$ cat src/rtl/spi_peripheral.sv
// SPI mode-0 responder: oversamples SCLK/CS_N/MOSI with i_clk, deserialises MOSI
// and serialises MISO from a single-entry transmit holding register.
//
// state  | meaning
// IDLE   | deselected, MISO tri-stated, SCLK edges ignored
// ACTIVE | selected, shifting words on synchronised SCLK edges
module spi_peripheral #(
  parameter int WIDTH       = 8,
  parameter int SYNC_STAGES = 2
) (
  input  logic             i_clk,
  input  logic             i_rst,
  input  logic             i_sclk,
  input  logic             i_cs_n,
  input  logic             i_mosi,
  output logic             o_miso,
  output logic             o_miso_oe,
  input  logic [WIDTH-1:0] i_tx_data,
  input  logic             i_tx_valid,
  output logic             o_tx_ready,
  output logic [WIDTH-1:0] o_rx_data,
  output logic             o_rx_valid,
  output logic             o_tx_underrun,
  output logic             o_busy
);

  localparam int CNT_W = (WIDTH > 2) ? $clog2(WIDTH) : 1;

  generate
    if (SYNC_STAGES < 2 || SYNC_STAGES > 3) begin : g_bad_sync
      $error("spi_peripheral: SYNC_STAGES must be 2 or 3");
    end
  endgenerate

  typedef enum logic {IDLE, ACTIVE} state_t;

  state_t state_q, state_d;

  logic [SYNC_STAGES-1:0] sclk_sync, cs_sync, mosi_sync;
  logic                   sclk_prev, cs_prev;
  logic                   sclk_s, cs_s, mosi_s;
  logic                   sclk_rise, sclk_fall, cs_rise, cs_fall;

  logic [CNT_W-1:0] bit_cnt;
  logic [WIDTH-2:0] rx_shift;
  logic [WIDTH-1:0] rx_next;
  logic [WIDTH-1:0] tx_shift;
  logic [WIDTH-1:0] hold_data;
  logic             hold_full;
  logic             accept;

  logic do_start, do_clear, do_sample, do_load, do_shift;

  always_ff @(posedge i_clk or posedge i_rst) begin
    if (i_rst) begin
      sclk_sync <= '0;
      cs_sync   <= '1;
      mosi_sync <= '0;
      sclk_prev <= 1'b0;
      cs_prev   <= 1'b1;
    end else begin
      sclk_sync <= {sclk_sync[SYNC_STAGES-2:0], i_sclk};
      cs_sync   <= {cs_sync[SYNC_STAGES-2:0], i_cs_n};
      mosi_sync <= {mosi_sync[SYNC_STAGES-2:0], i_mosi};
      sclk_prev <= sclk_s;
      cs_prev   <= cs_s;
    end
  end

  assign sclk_s    = sclk_sync[SYNC_STAGES-1];
  assign cs_s      = cs_sync[SYNC_STAGES-1];
  assign mosi_s    = mosi_sync[SYNC_STAGES-1];
  assign sclk_rise = sclk_s & ~sclk_prev;
  assign sclk_fall = ~sclk_s & sclk_prev;
  assign cs_rise   = cs_s & ~cs_prev;
  assign cs_fall   = ~cs_s & cs_prev;

  always_ff @(posedge i_clk or posedge i_rst) begin
    if (i_rst) state_q <= IDLE;
    else       state_q <= state_d;
  end

  // Deselect takes priority over any SCLK edge seen in the same cycle.
  always_comb begin
    state_d   = state_q;
    do_start  = 1'b0;
    do_clear  = 1'b0;
    do_sample = 1'b0;
    do_load   = 1'b0;
    do_shift  = 1'b0;
    case (state_q)
      IDLE: begin
        if (cs_fall) begin
          state_d  = ACTIVE;
          do_start = 1'b1;
          do_load  = 1'b1;
        end
      end
      ACTIVE: begin
        if (cs_rise) begin
          state_d  = IDLE;
          do_clear = 1'b1;
        end else begin
          if (sclk_rise) do_sample = 1'b1;
          if (sclk_fall) begin
            if (bit_cnt == '0) do_load  = 1'b1;
            else               do_shift = 1'b1;
          end
        end
      end
      default: state_d = IDLE;
    endcase
  end

  assign rx_next = {rx_shift, mosi_s};
  assign accept  = i_tx_valid & ~hold_full;

  always_ff @(posedge i_clk or posedge i_rst) begin
    if (i_rst) begin
      bit_cnt       <= '0;
      rx_shift      <= '0;
      o_rx_data     <= '0;
      o_rx_valid    <= 1'b0;
      tx_shift      <= '0;
      o_tx_underrun <= 1'b0;
    end else begin
      o_rx_valid    <= 1'b0;
      o_tx_underrun <= 1'b0;

      if (do_start || do_clear) begin
        bit_cnt  <= '0;
        rx_shift <= '0;
      end else if (do_sample) begin
        rx_shift <= rx_next[WIDTH-2:0];
        if (bit_cnt == CNT_W'(WIDTH - 1)) begin
          bit_cnt    <= '0;
          o_rx_data  <= rx_next;
          o_rx_valid <= 1'b1;
        end else begin
          bit_cnt <= bit_cnt + 1'b1;
        end
      end

      // An empty holding register at word start sends zeros and flags it.
      if (do_clear) begin
        tx_shift <= '0;
      end else if (do_load) begin
        tx_shift      <= hold_full ? hold_data : '0;
        o_tx_underrun <= ~hold_full;
      end else if (do_shift) begin
        tx_shift <= {tx_shift[WIDTH-2:0], 1'b0};
      end
    end
  end

  always_ff @(posedge i_clk or posedge i_rst) begin
    if (i_rst) begin
      hold_data <= '0;
      hold_full <= 1'b0;
    end else if (accept) begin
      hold_data <= i_tx_data;
      hold_full <= 1'b1;
    end else if (do_load && hold_full) begin
      hold_full <= 1'b0;
    end
  end

  assign o_tx_ready = ~hold_full;
  assign o_miso     = tx_shift[WIDTH-1];
  assign o_miso_oe  = (state_q == ACTIVE);
  assign o_busy     = (state_q == ACTIVE);

endmodule

$ cat config.mk
export PLATFORM = ihp-sg13g2
export DESIGN_NAME = spi_peripheral
export DESIGN_NICKNAME = d
export VERILOG_FILES = /design/src/rtl/spi_peripheral.sv
export SDC_FILE = /design/constraint.sdc
export NUM_CORES = 1
export LEC_CHECK = 0
export BUFFER_PORTS_ARGS = -buffer_cell sg13g2_buf_1
export CORE_MARGIN = 30
export CORE_UTILIZATION = 60
export DETAILED_ROUTE_END_ITERATION = 10
export PLACE_DENSITY = 0.95
export SLEW_MARGIN = 0
export SYNTH_ARGS = -nofsm -noshare
export SYNTH_HDL_FRONTEND = slang
export SYNTH_SLANG_ARGS = --single-unit
$ cat constraint.sdc
create_clock -name i_clk -period 2.09 [get_ports i_clk]
set_input_delay 0.418 -clock i_clk [delete_from_list [all_inputs] [get_ports i_clk]]
set_output_delay 0.418 -clock i_clk [all_outputs]
set_load 0.005 [all_outputs]
### Yosys cells after proc, flatten, opt, wreduce, memory -nomap -nowiden

Index checks and enable logic that the tools add are counted.

| word-level totals | value |
|---|---|
| bits of input ports | 14 |
| register bits after elaboration | 46 |
| output and inout port bits | 14 |
| logic and storage cells | 68 |

| cells by class | value |
|---|---|
| bitwise gates (word level) | 12 |
| reduce and logical (&&, ||, !) cells | 7 |
| eq/ne operators | 1 |
| $add $sub $neg | 1 |
| muxes and demuxes | 33 |

Operators by type and width:

| cell | count |
|---|---|
| $mux W8 | 4 |
| $mux W1 | 22 |
| $mux W7 | 2 |
| $mux W3 | 3 |
| $not A1 Y1 | 7 |
| $and A1 B1 Y1 | 5 |
| $pmux W1 S2 | 2 |
| $reduce_bool A2 Y1 | 2 |
| $add A3 B1 Y3 const B | 1 |
| $eq A3 B3 Y1 const B | 1 |
| $logic_not A3 Y1 | 1 |
| $reduce_and A3 Y1 | 1 |
| $reduce_bool A3 Y1 | 1 |
| $logic_and A1 B1 Y1 | 1 |
| $logic_or A1 B1 Y1 | 1 |

### Longest topological paths before layout

Gate-level depths: netlist of the first run.

| logic depth | value |
|---|---|
| word-level depth | 8 |
| mapped depth | 6 |
| mapped depth without buffers | 4 |

### Worst setup path before layout of the first run

No wires, ideal clock.

| path | value |
|---|---|
| kind | input-to-reg |
| from | in i_tx_valid |
| to | reg hold_data[0] |
| stages | 3 |
| library setup time | 122 ps |
| required time | 1968 ps |
| path buffers | 1 |
| arrival | 867 ps |
| setup slack | 1101 ps |
| path through | nor2b_1 buf_1 mux2_1 |

| on the way | value |
|---|---|
| cells in the longest elaborated chain, start to end | 1 |

Ends and longest elaborated chain:

| item | line | text |
|---|---|---|
| start, declared | 19 | `input logic i_tx_valid,` |
| $and A1 B1 Y1 | 116 | `assign accept = i_tx_valid & ~hold_full;` |
| end signal, assigned | 161 | `hold_data <= i_tx_data;` |
| end, declared | 48 | `logic [WIDTH-1:0] hold_data;` |

No other way between the ends.
A chain may end at the register's enable or synchronous reset.

### Worst setup path after layout of the first run

| path | value |
|---|---|
| from | reg state_q (netlist: o_busy) |
| to | reg hold_full |

| on the way | value |
|---|---|
| cells in the longest elaborated chain, start to end | 4 |

Ends and longest elaborated chain:

| item | line | text |
|---|---|---|
| start, declared | 37 | `state_t state_q, state_d;` |
| start signal, assigned | 80 | `else state_q <= state_d;` |
| $not A1 Y1 | n/a |  |
| $pmux W1 S2 (*) | 91 | `case (state_q)` |
| $logic_and A1 B1 Y1 (*) | 163 | `end else if (do_load && hold_full) begin` |
| $reduce_bool A2 Y1 (no source line) (*) | n/a |  |
| end signal, assigned | 159 | `hold_full <= 1'b0;` |
| end signal, assigned | 162 | `hold_full <= 1'b1;` |
| end signal, assigned | 164 | `hold_full <= 1'b0;` |
| end, declared | 49 | `logic hold_full;` |

Mark *: on every way between the ends. The rest lies on a longest branch, timed or not.

==> impl_metrics.tcl, run 1 <==
set metrics [dict create \
    ys_ff_latch 46 \
    vias 1186 \
    tns_ns 0 \
    antenna_found_initial 0 \
    area_delta_synth_final_pct 9.62 \
    dominantRegCellSynth "dfrbpq_1" \
    r2r_end "hold_full" \
    cap_violations 0 \
    critPathCaptureType "register" \
    dr.pass1.iters 4 \
    drive_gt1_frac 0.0746 \
    postCtsSetupBuffers 0 \
    synth_top_area_share 0.643 \
    postPlaceCellArea_um2 3700 \
    clk_latency_ns 0.22 \
    ant_nets 0 \
    start_util 0.612 \
    cts_root_buffer "buf_4" \
    r2r-start "o_busy" \
    first_global_vias 1237 \
    yosys.cell_types.count 26 \
    wl_metal3_mm 2.13 \
    fmax_ghz 0.766 \
    synth_seq_area_share 0.643 \
    vdd_drop_max_mv 4.87 \
    wl_metal4_um 60 \
    swShare 0.175 \
    grt_pass1_wl_mm 7.83 \
    ctsResizeCount 0 \
    rows 20 \
    combPwrFrac 0.121 \
    io_buffers 27 \
    die_area_um2 18600 \
    status "complete, no violations" \
    n_tap_cell 0 \
    finish.instance_area_um2 3840 \
    regToRegSetupSlack_ns 0.78 \
    powerDensity_nw_per_um2 535 \
    yosysWarnings 1 \
    max-slew-margin-rel 0.821 \
    tritoncts "done" \
    cp_max_fo 8 \
    routabilityCongestion 0.494 \
    rsz0062_at_grt "no" \
    drt-total-wl_mm 5.02 \
    required_ns 2.20 \
    drt_iter0_drc 73 \
    tightest_slew_ns 0.448 \
    fp.dieW_um 136 \
    clockBufferDepth 2 \
    n_antenna_cell 0 \
    drc 0 \
    drt-metal2-wl_mm 2.82 \
    switching_power_uw 360 \
    wl_per_cell_um 25.0 \
    synth_nets 172 \
    synthCells 158 \
    drv_slew 0 \
    seqPwrFrac 0.715 \
    internal-power_uw 1700 \
    dp_hpwl_mm 4.09 \
    die_h_um 136 \
    clockPowerShare 0.163 \
    synth_area_leaders "dfrbpq_1, mux2_1, and2_1, a21oi_1, o21ai_1" \
    hold_viol_final 0 \
    postCtsHoldBufs 0 \
    num_io_pins 28 \
    cts_num_sinks 46 \
    clk_pin_slew_ns 0.04 \
    worstPathArrival_ns 1.41 \
    synth_top_area_cell "dfrbpq_1" \
    cts_buffers 9 \
    syn_avg_cell_area_um2 22.2 \
    core_area_um2 5730 \
    worstHoldPathType "reg2reg" \
    overflow 0 \
    grt_max_degree 9 \
    setup_viol 0 \
    nets 215 \
    drv_fanout 0 \
    routed_via_density 5.90 \
    ctsHtreeMaxLevel 3 \
    finalClockSkew_ns 0.00564 \
    leakagePower_uw 0.142 \
    syn-cell-area_um2 3510 \
    cp-start-kind "register" \
    critPathKind "reg2reg" \
    ff2ff_path_depth 7 \
    fin_crit_ns 1.31 \
    fin_crit_sh 0.624 \
    crit_start "o_busy" \
    crit_path_end "hold_full" \
    grt_util_all_layers 0.0391 \
]
-- cell usage in the layout, fill, tap and decap left out --
cell and instances:
xnor2_1 3, a21oi_1 9, nor4_2 1, buf_1 40, nand2b_2 1, mux2_1 23, dfrbpq_1 46, buf_4 9
inv_2 1, nor2_1 1, nand4_1 3, a22oi_1 7, nor2b_1 4, nand3b_1 1, a21o_1 1, nand2_1 8
o21ai_1 9, nor2b_2 2, a21oi_2 1, nand3_1 1, nand2b_1 1, nor3_1 1, and2_1 12, or2_1 1
inv_1 15
-- logic make-up (layout without fill, tap and decap cells) --
kind of cell | Yosys count | in the layout | share of synthesized area
flops | 46 | 46 | 0.643
simple gates | 37 | 37 | 0.101
compound gates | 27 | 27 | 0.0760
mux | 23 | 23 | 0.119
buf+inv | 22 | 65 | 0.0492
xor+xnor | 3 | 3 | 0.0124
-- per-stage QoR --
stage / instances / power, uW / hold WS (ns) / setup WS (ns) / utilization
final: 201 / 2060 / 0.195 / 0.785 / 0.671
after detailed placement: 190 / 1740 / 0.184 / 0.817 / 0.646
after global routing: 201 / 2140 / 0.198 / 0.727 / 0.671
after global placement: 190 / 1720 / 0.185 / 0.869 / 0.646
after floorplan: 158 / 1660 / 0.184 / 0.661 / -
after CTS: 201 / 2070 / 0.196 / 0.798 / 0.671
-- worst min-delay path by stage --
stage	start	endpoint	slack, ns	depth (start not counted)
3_5_place_dp	sclk_sync[0]	sclk_sync[1]	0.18	0
5_1_grt	sclk_sync[0]	sclk_sync[1]	0.20	0
6_report	sclk_sync[0]	sclk_sync[1]	0.20	0
4_1_cts	sclk_sync[0]	sclk_sync[1]	0.20	0
3_3_place_gp	cs_sync[0]	cs_sync[1]	0.18	0
2_1_floorplan	cs_sync[0]	cs_sync[1]	0.18	0
-- final cells by class --
class / instances / area, um^2
Clock inverter: 2 / 10.9
Clock buffer: 9 / 131
Timing Repair Buffer: 40 / 290
Multi-Input combinational cell: 90 / 1080
Fill cell: 254 / 1890
Sequential cell: 46 / 2250
Inverter: 14 / 78.0
-- layer usage --
metal	part of all wire	track usage	vias to the layer above
Metal5	0	0	-
Metal4	0.012	0	0
Metal3	0.43	0.0568	12
Metal2	0.56	0.105	519
Metal1	-	-	655
-- worst max-delay path, stage by stage (launching register included) --
cell and delay, ns:
dfrbpq_1 0.20, buf_1 0.17, inv_2 0.07, buf_1 0.14, and2_1 0.13, nor2b_1 0.16, buf_1 0.20, a21o_1 0.13
-- flip-flops by register name, indices dropped and copies added (netlist names) --
name	flops
bit_cnt	3
rx_shift	7
mosi_sync	2
o_rx_data	8
o_busy	1
cs_prev	1
hold_full	1
sclk_sync	2
cs_sync	2
hold_data	8
o_rx_valid	1
sclk_prev	1
tx_shift	8
o_tx_underrun	1
-- synth_stat cells (2+ instances only) --
master	instances
dfrbpq_1	46
mux2_1	23
inv_1	13
and2_1	12
a21oi_1	9
o21ai_1	9
nand2_1	8
a22oi_1	7
buf_1	4
nor2b_1	4
nand4_1	3
xnor2_1	3
buf_2	2
buf_8	2
nor2b_2	2
-- power groups by stage --
| stage | Sequential (uW) | Combinational [uW] | Clock, uW |
|---|---|---|---|
| floorplan | 1460 | 199 | 0 |
| global placement | 1480 | 238 | 0 |
| detailed placement | 1490 | 251 | 0 |
| CTS | 1470 | 252 | 347 |
| global route | 1480 | 279 | 373 |
| finish | 1470 | 249 | 336 |
(Power assumes the default switching activity.)
==> run 2: changes to the inputs <==
--- a/config.mk
+++ b/config.mk
@@ -5,11 +5,12 @@
 export SDC_FILE = /design/constraint.sdc
 export NUM_CORES = 1
 export LEC_CHECK = 0
+export ABC_AREA = 1
 export BUFFER_PORTS_ARGS = -buffer_cell sg13g2_buf_1
 export CORE_MARGIN = 30
-export CORE_UTILIZATION = 60
+export CORE_UTILIZATION = 55
 export DETAILED_ROUTE_END_ITERATION = 10
-export PLACE_DENSITY = 0.95
+export PLACE_DENSITY = 0.9
 export SLEW_MARGIN = 0
 export SYNTH_ARGS = -nofsm -noshare
 export SYNTH_HDL_FRONTEND = slang
==> constraint.sdc (replaced) <==
create_clock -name i_clk -period 1.3 [get_ports i_clk]
set_input_delay 0.26 -clock i_clk [delete_from_list [all_inputs] [get_ports i_clk]]
set_output_delay 0.26 -clock i_clk [all_outputs]
set_load 0.005 [all_outputs]
==> run 2 against run 1 <==
Compared with the run above: first-iteration DRC count down 5.5%; hold slack worse by 0.077 ns; flip-flop and latch count unchanged; synthesized cell count up 15%; combinational power up 67%; critical path depth unchanged; sequential power up 64%; cell count up 13%; register-to-register slack worse by 0.67 ns.
==> impl_metrics.tcl, run 2 <==
set metrics [dict create \
    status "complete, no violations" \
    yosysWarnings 1 \
    rsz0062_at_grt "no" \
    placed_cells 217 \
    netlist_top_cells_count "nand2_1, dfrbpq_1, inv_1" \
    cp-start-kind "register" \
    drt-total-wl_mm 4.67 \
    postCtsHoldBufs 0 \
    required_ns 1.39 \
    setup_viol 0 \
    fin_cells 228 \
    n_tap_cell 0 \
    clk_pin_slew_ns 0.04 \
    postPlaceCellArea_um2 3660 \
    nets 242 \
    synth_top_area_share 0.667 \
    tightest_slew_ns 0.231 \
    dominantRegCellSynth "dfrbpq_1" \
    cts_num_sinks 46 \
    ant_nets 0 \
    routed_via_density 5.26 \
    yosys.cell_types.count 17 \
    tritoncts "done" \
    wl_per_cell_um 20.5 \
    synth_top_area_cell "dfrbpq_1" \
    syn-cell-area_um2 3380 \
    first_global_vias 1266 \
    cts_root_buffer "buf_4" \
    cap_violations 0 \
    die_h_um 138 \
    synth_nets 195 \
    area_delta_synth_final_pct 12.5 \
    die_area_um2 19100 \
    cpPeakStageDelay_ns 0.22 \
    hold-worst-slack_ns 0.118 \
    drv_fanout 0 \
    postCtsSetupBuffers 0 \
    final_cell_mix "nand2_1, dfrbpq_1, buf_1" \
    io_buffers 27 \
    timing.critical_path.cells "inv_1, a21oi_2, nand3_1, nor3_2, nand2_2, buf_1, o21ai_1" \
    grt_pass1_wl_mm 7.60 \
    hold_viol_final 0 \
    start_util 0.575 \
    finish.instance_area_um2 3800 \
    wl_metal3_mm 2.17 \
    routabilityCongestion 0.500 \
    clockBufferDepth 2 \
    clk_latency_ns 0.22 \
    worstPathArrival_ns 1.27 \
    critPathKind "reg2reg" \
    wl_metal4_um 32 \
    fillers 274 \
    dp_hpwl_mm 3.83 \
    finalClockSkew_ns 0.00389 \
    ctsHtreeMaxLevel 3 \
    fin_crit_sh 0.909 \
    grt_max_degree 9 \
    cp_max_fo 8 \
    n_antenna_cell 0 \
    fp.dieW_um 138 \
    cts_buffers 9 \
    overflow 0 \
    reg.largest.list "hold_data: 8 flops, o_rx_data: 8 flops, tx_shift: 8 flops" \
    pre_cts_ws_ns 0.138 \
    final_common_cell "nand2_1" \
    drt_iter0_drc 69 \
    grt_util_all_layers 0.0358 \
    tns_ns 0 \
    vias 1200 \
    synthCells 181 \
    dr.pass1.iters 4 \
    fmax_ghz 0.846 \
    drt-metal2-wl_mm 2.47 \
    max-slew-margin-rel 0.908 \
    ys_ff_latch 46 \
    antenna_found_initial 0 \
    synth_seq_area_share 0.667 \
    ctsResizeCount 0 \
    synth_area_leaders "dfrbpq_1, nand2_1, o21ai_1, mux2_1, inv_1" \
    syn_avg_cell_area_um2 18.7 \
    layout_setup_ws_ns 0.119 \
    worstHoldPathType "in2reg" \
    vdd_drop_max_mv 7.81 \
    synth_most_common_cell "nand2_1" \
    critPathSlowestCell "dfrbpq_1" \
    critPathCaptureType "register" \
    powerDensity_nw_per_um2 885 \
    leakagePower_uw 0.153 \
    rows 20 \
    drv_slew 0 \
    core_area_um2 5880 \
    fin_crit_ns 1.18 \
    drc 0 \
    num_io_pins 28 \
    drive_gt1_frac 0.0833 \
]
[run 2: cell types whose count changed after synthesis, sizes merged, moves of 6 or more]
| cell | change |
|---|---|
| inv | +10 |
| o21ai | +9 |
| nand2 | +48 |
| a22oi | -7 |
| nand3 | +11 |
| a21oi | -8 |
| nor2b | -6 |
| and2 | -12 |
| mux2 | -15 |
[run 2: cell families after synthesis]
kind of cell	after synthesis	synth area share
buffers and inverters	28	0.0499
multiplexers	8	0.0430
AND/OR/NAND/NOR	79	0.185
flip-flops	46	0.667
AO/OA/AOI/OAI	20	0.0553
[run 2: power breakdown]
part,switching (uW),total (uW),internal (uW)
clock,279,538,259
sequential,101,2410,2310
combinational,212,415,203
[run 2: layout make-up]
| type | instances | area [um^2] | area share |
|---|---|---|---|
| clock inverter | 2 | 10.9 | 0.00286 |
| timing repair buffer | 40 | 318 | 0.0835 |
| inverter | 24 | 132 | 0.0348 |
| sequential | 46 | 2250 | 0.593 |
| multi-input combinational | 107 | 956 | 0.252 |
| clock buffer | 9 | 131 | 0.0344 |
[run 2: path summary, 6_finish.rpt]
| path | startpoint | to | slack, ns | cells after the start |
|---|---|---|---|---|
| max | o_busy | o_rx_data[5] | 0.12 | 7 |
| max reg2reg | o_busy | o_rx_data[5] | 0.12 | 7 |
| min reg2reg | sclk_sync[0] | sclk_sync[1] | 0.20 | 0 |
| min | i_mosi | mosi_sync[0] | 0.12 | 1 |
| max in group asynchronous | i_rst | rx_shift[1] | 0.66 | 4 |
| min in group asynchronous | i_rst | cs_sync[0] | 0.36 | 2 |
[run 2: worst max-delay path, delay by kind of cell (launching register included)]
family / cells / cell delay [ns]
and+or+nand+nor: 3 / 0.41
DFF: 1 / 0.22
buffers and inverters: 2 / 0.22
AOI/OAI and AO/OA: 2 / 0.20
[run 2: metrics by stage]
step / total power, uW / util
global route: 3510 / 0.647
detailed placement: 2860 / 0.623
finish: 3360 / 0.647
floorplan: 2720 / -
global placement: 2830 / 0.623
CTS: 3400 / 0.647
[run 2: per-layer routing]
metal	GRT usage	vias to the layer above	share of wire
Metal5	0	-	0
Metal4	0	0	0.0069
Metal3	0.0609	8	0.46
Metal2	0.0849	490	0.53
Metal1	-	702	-
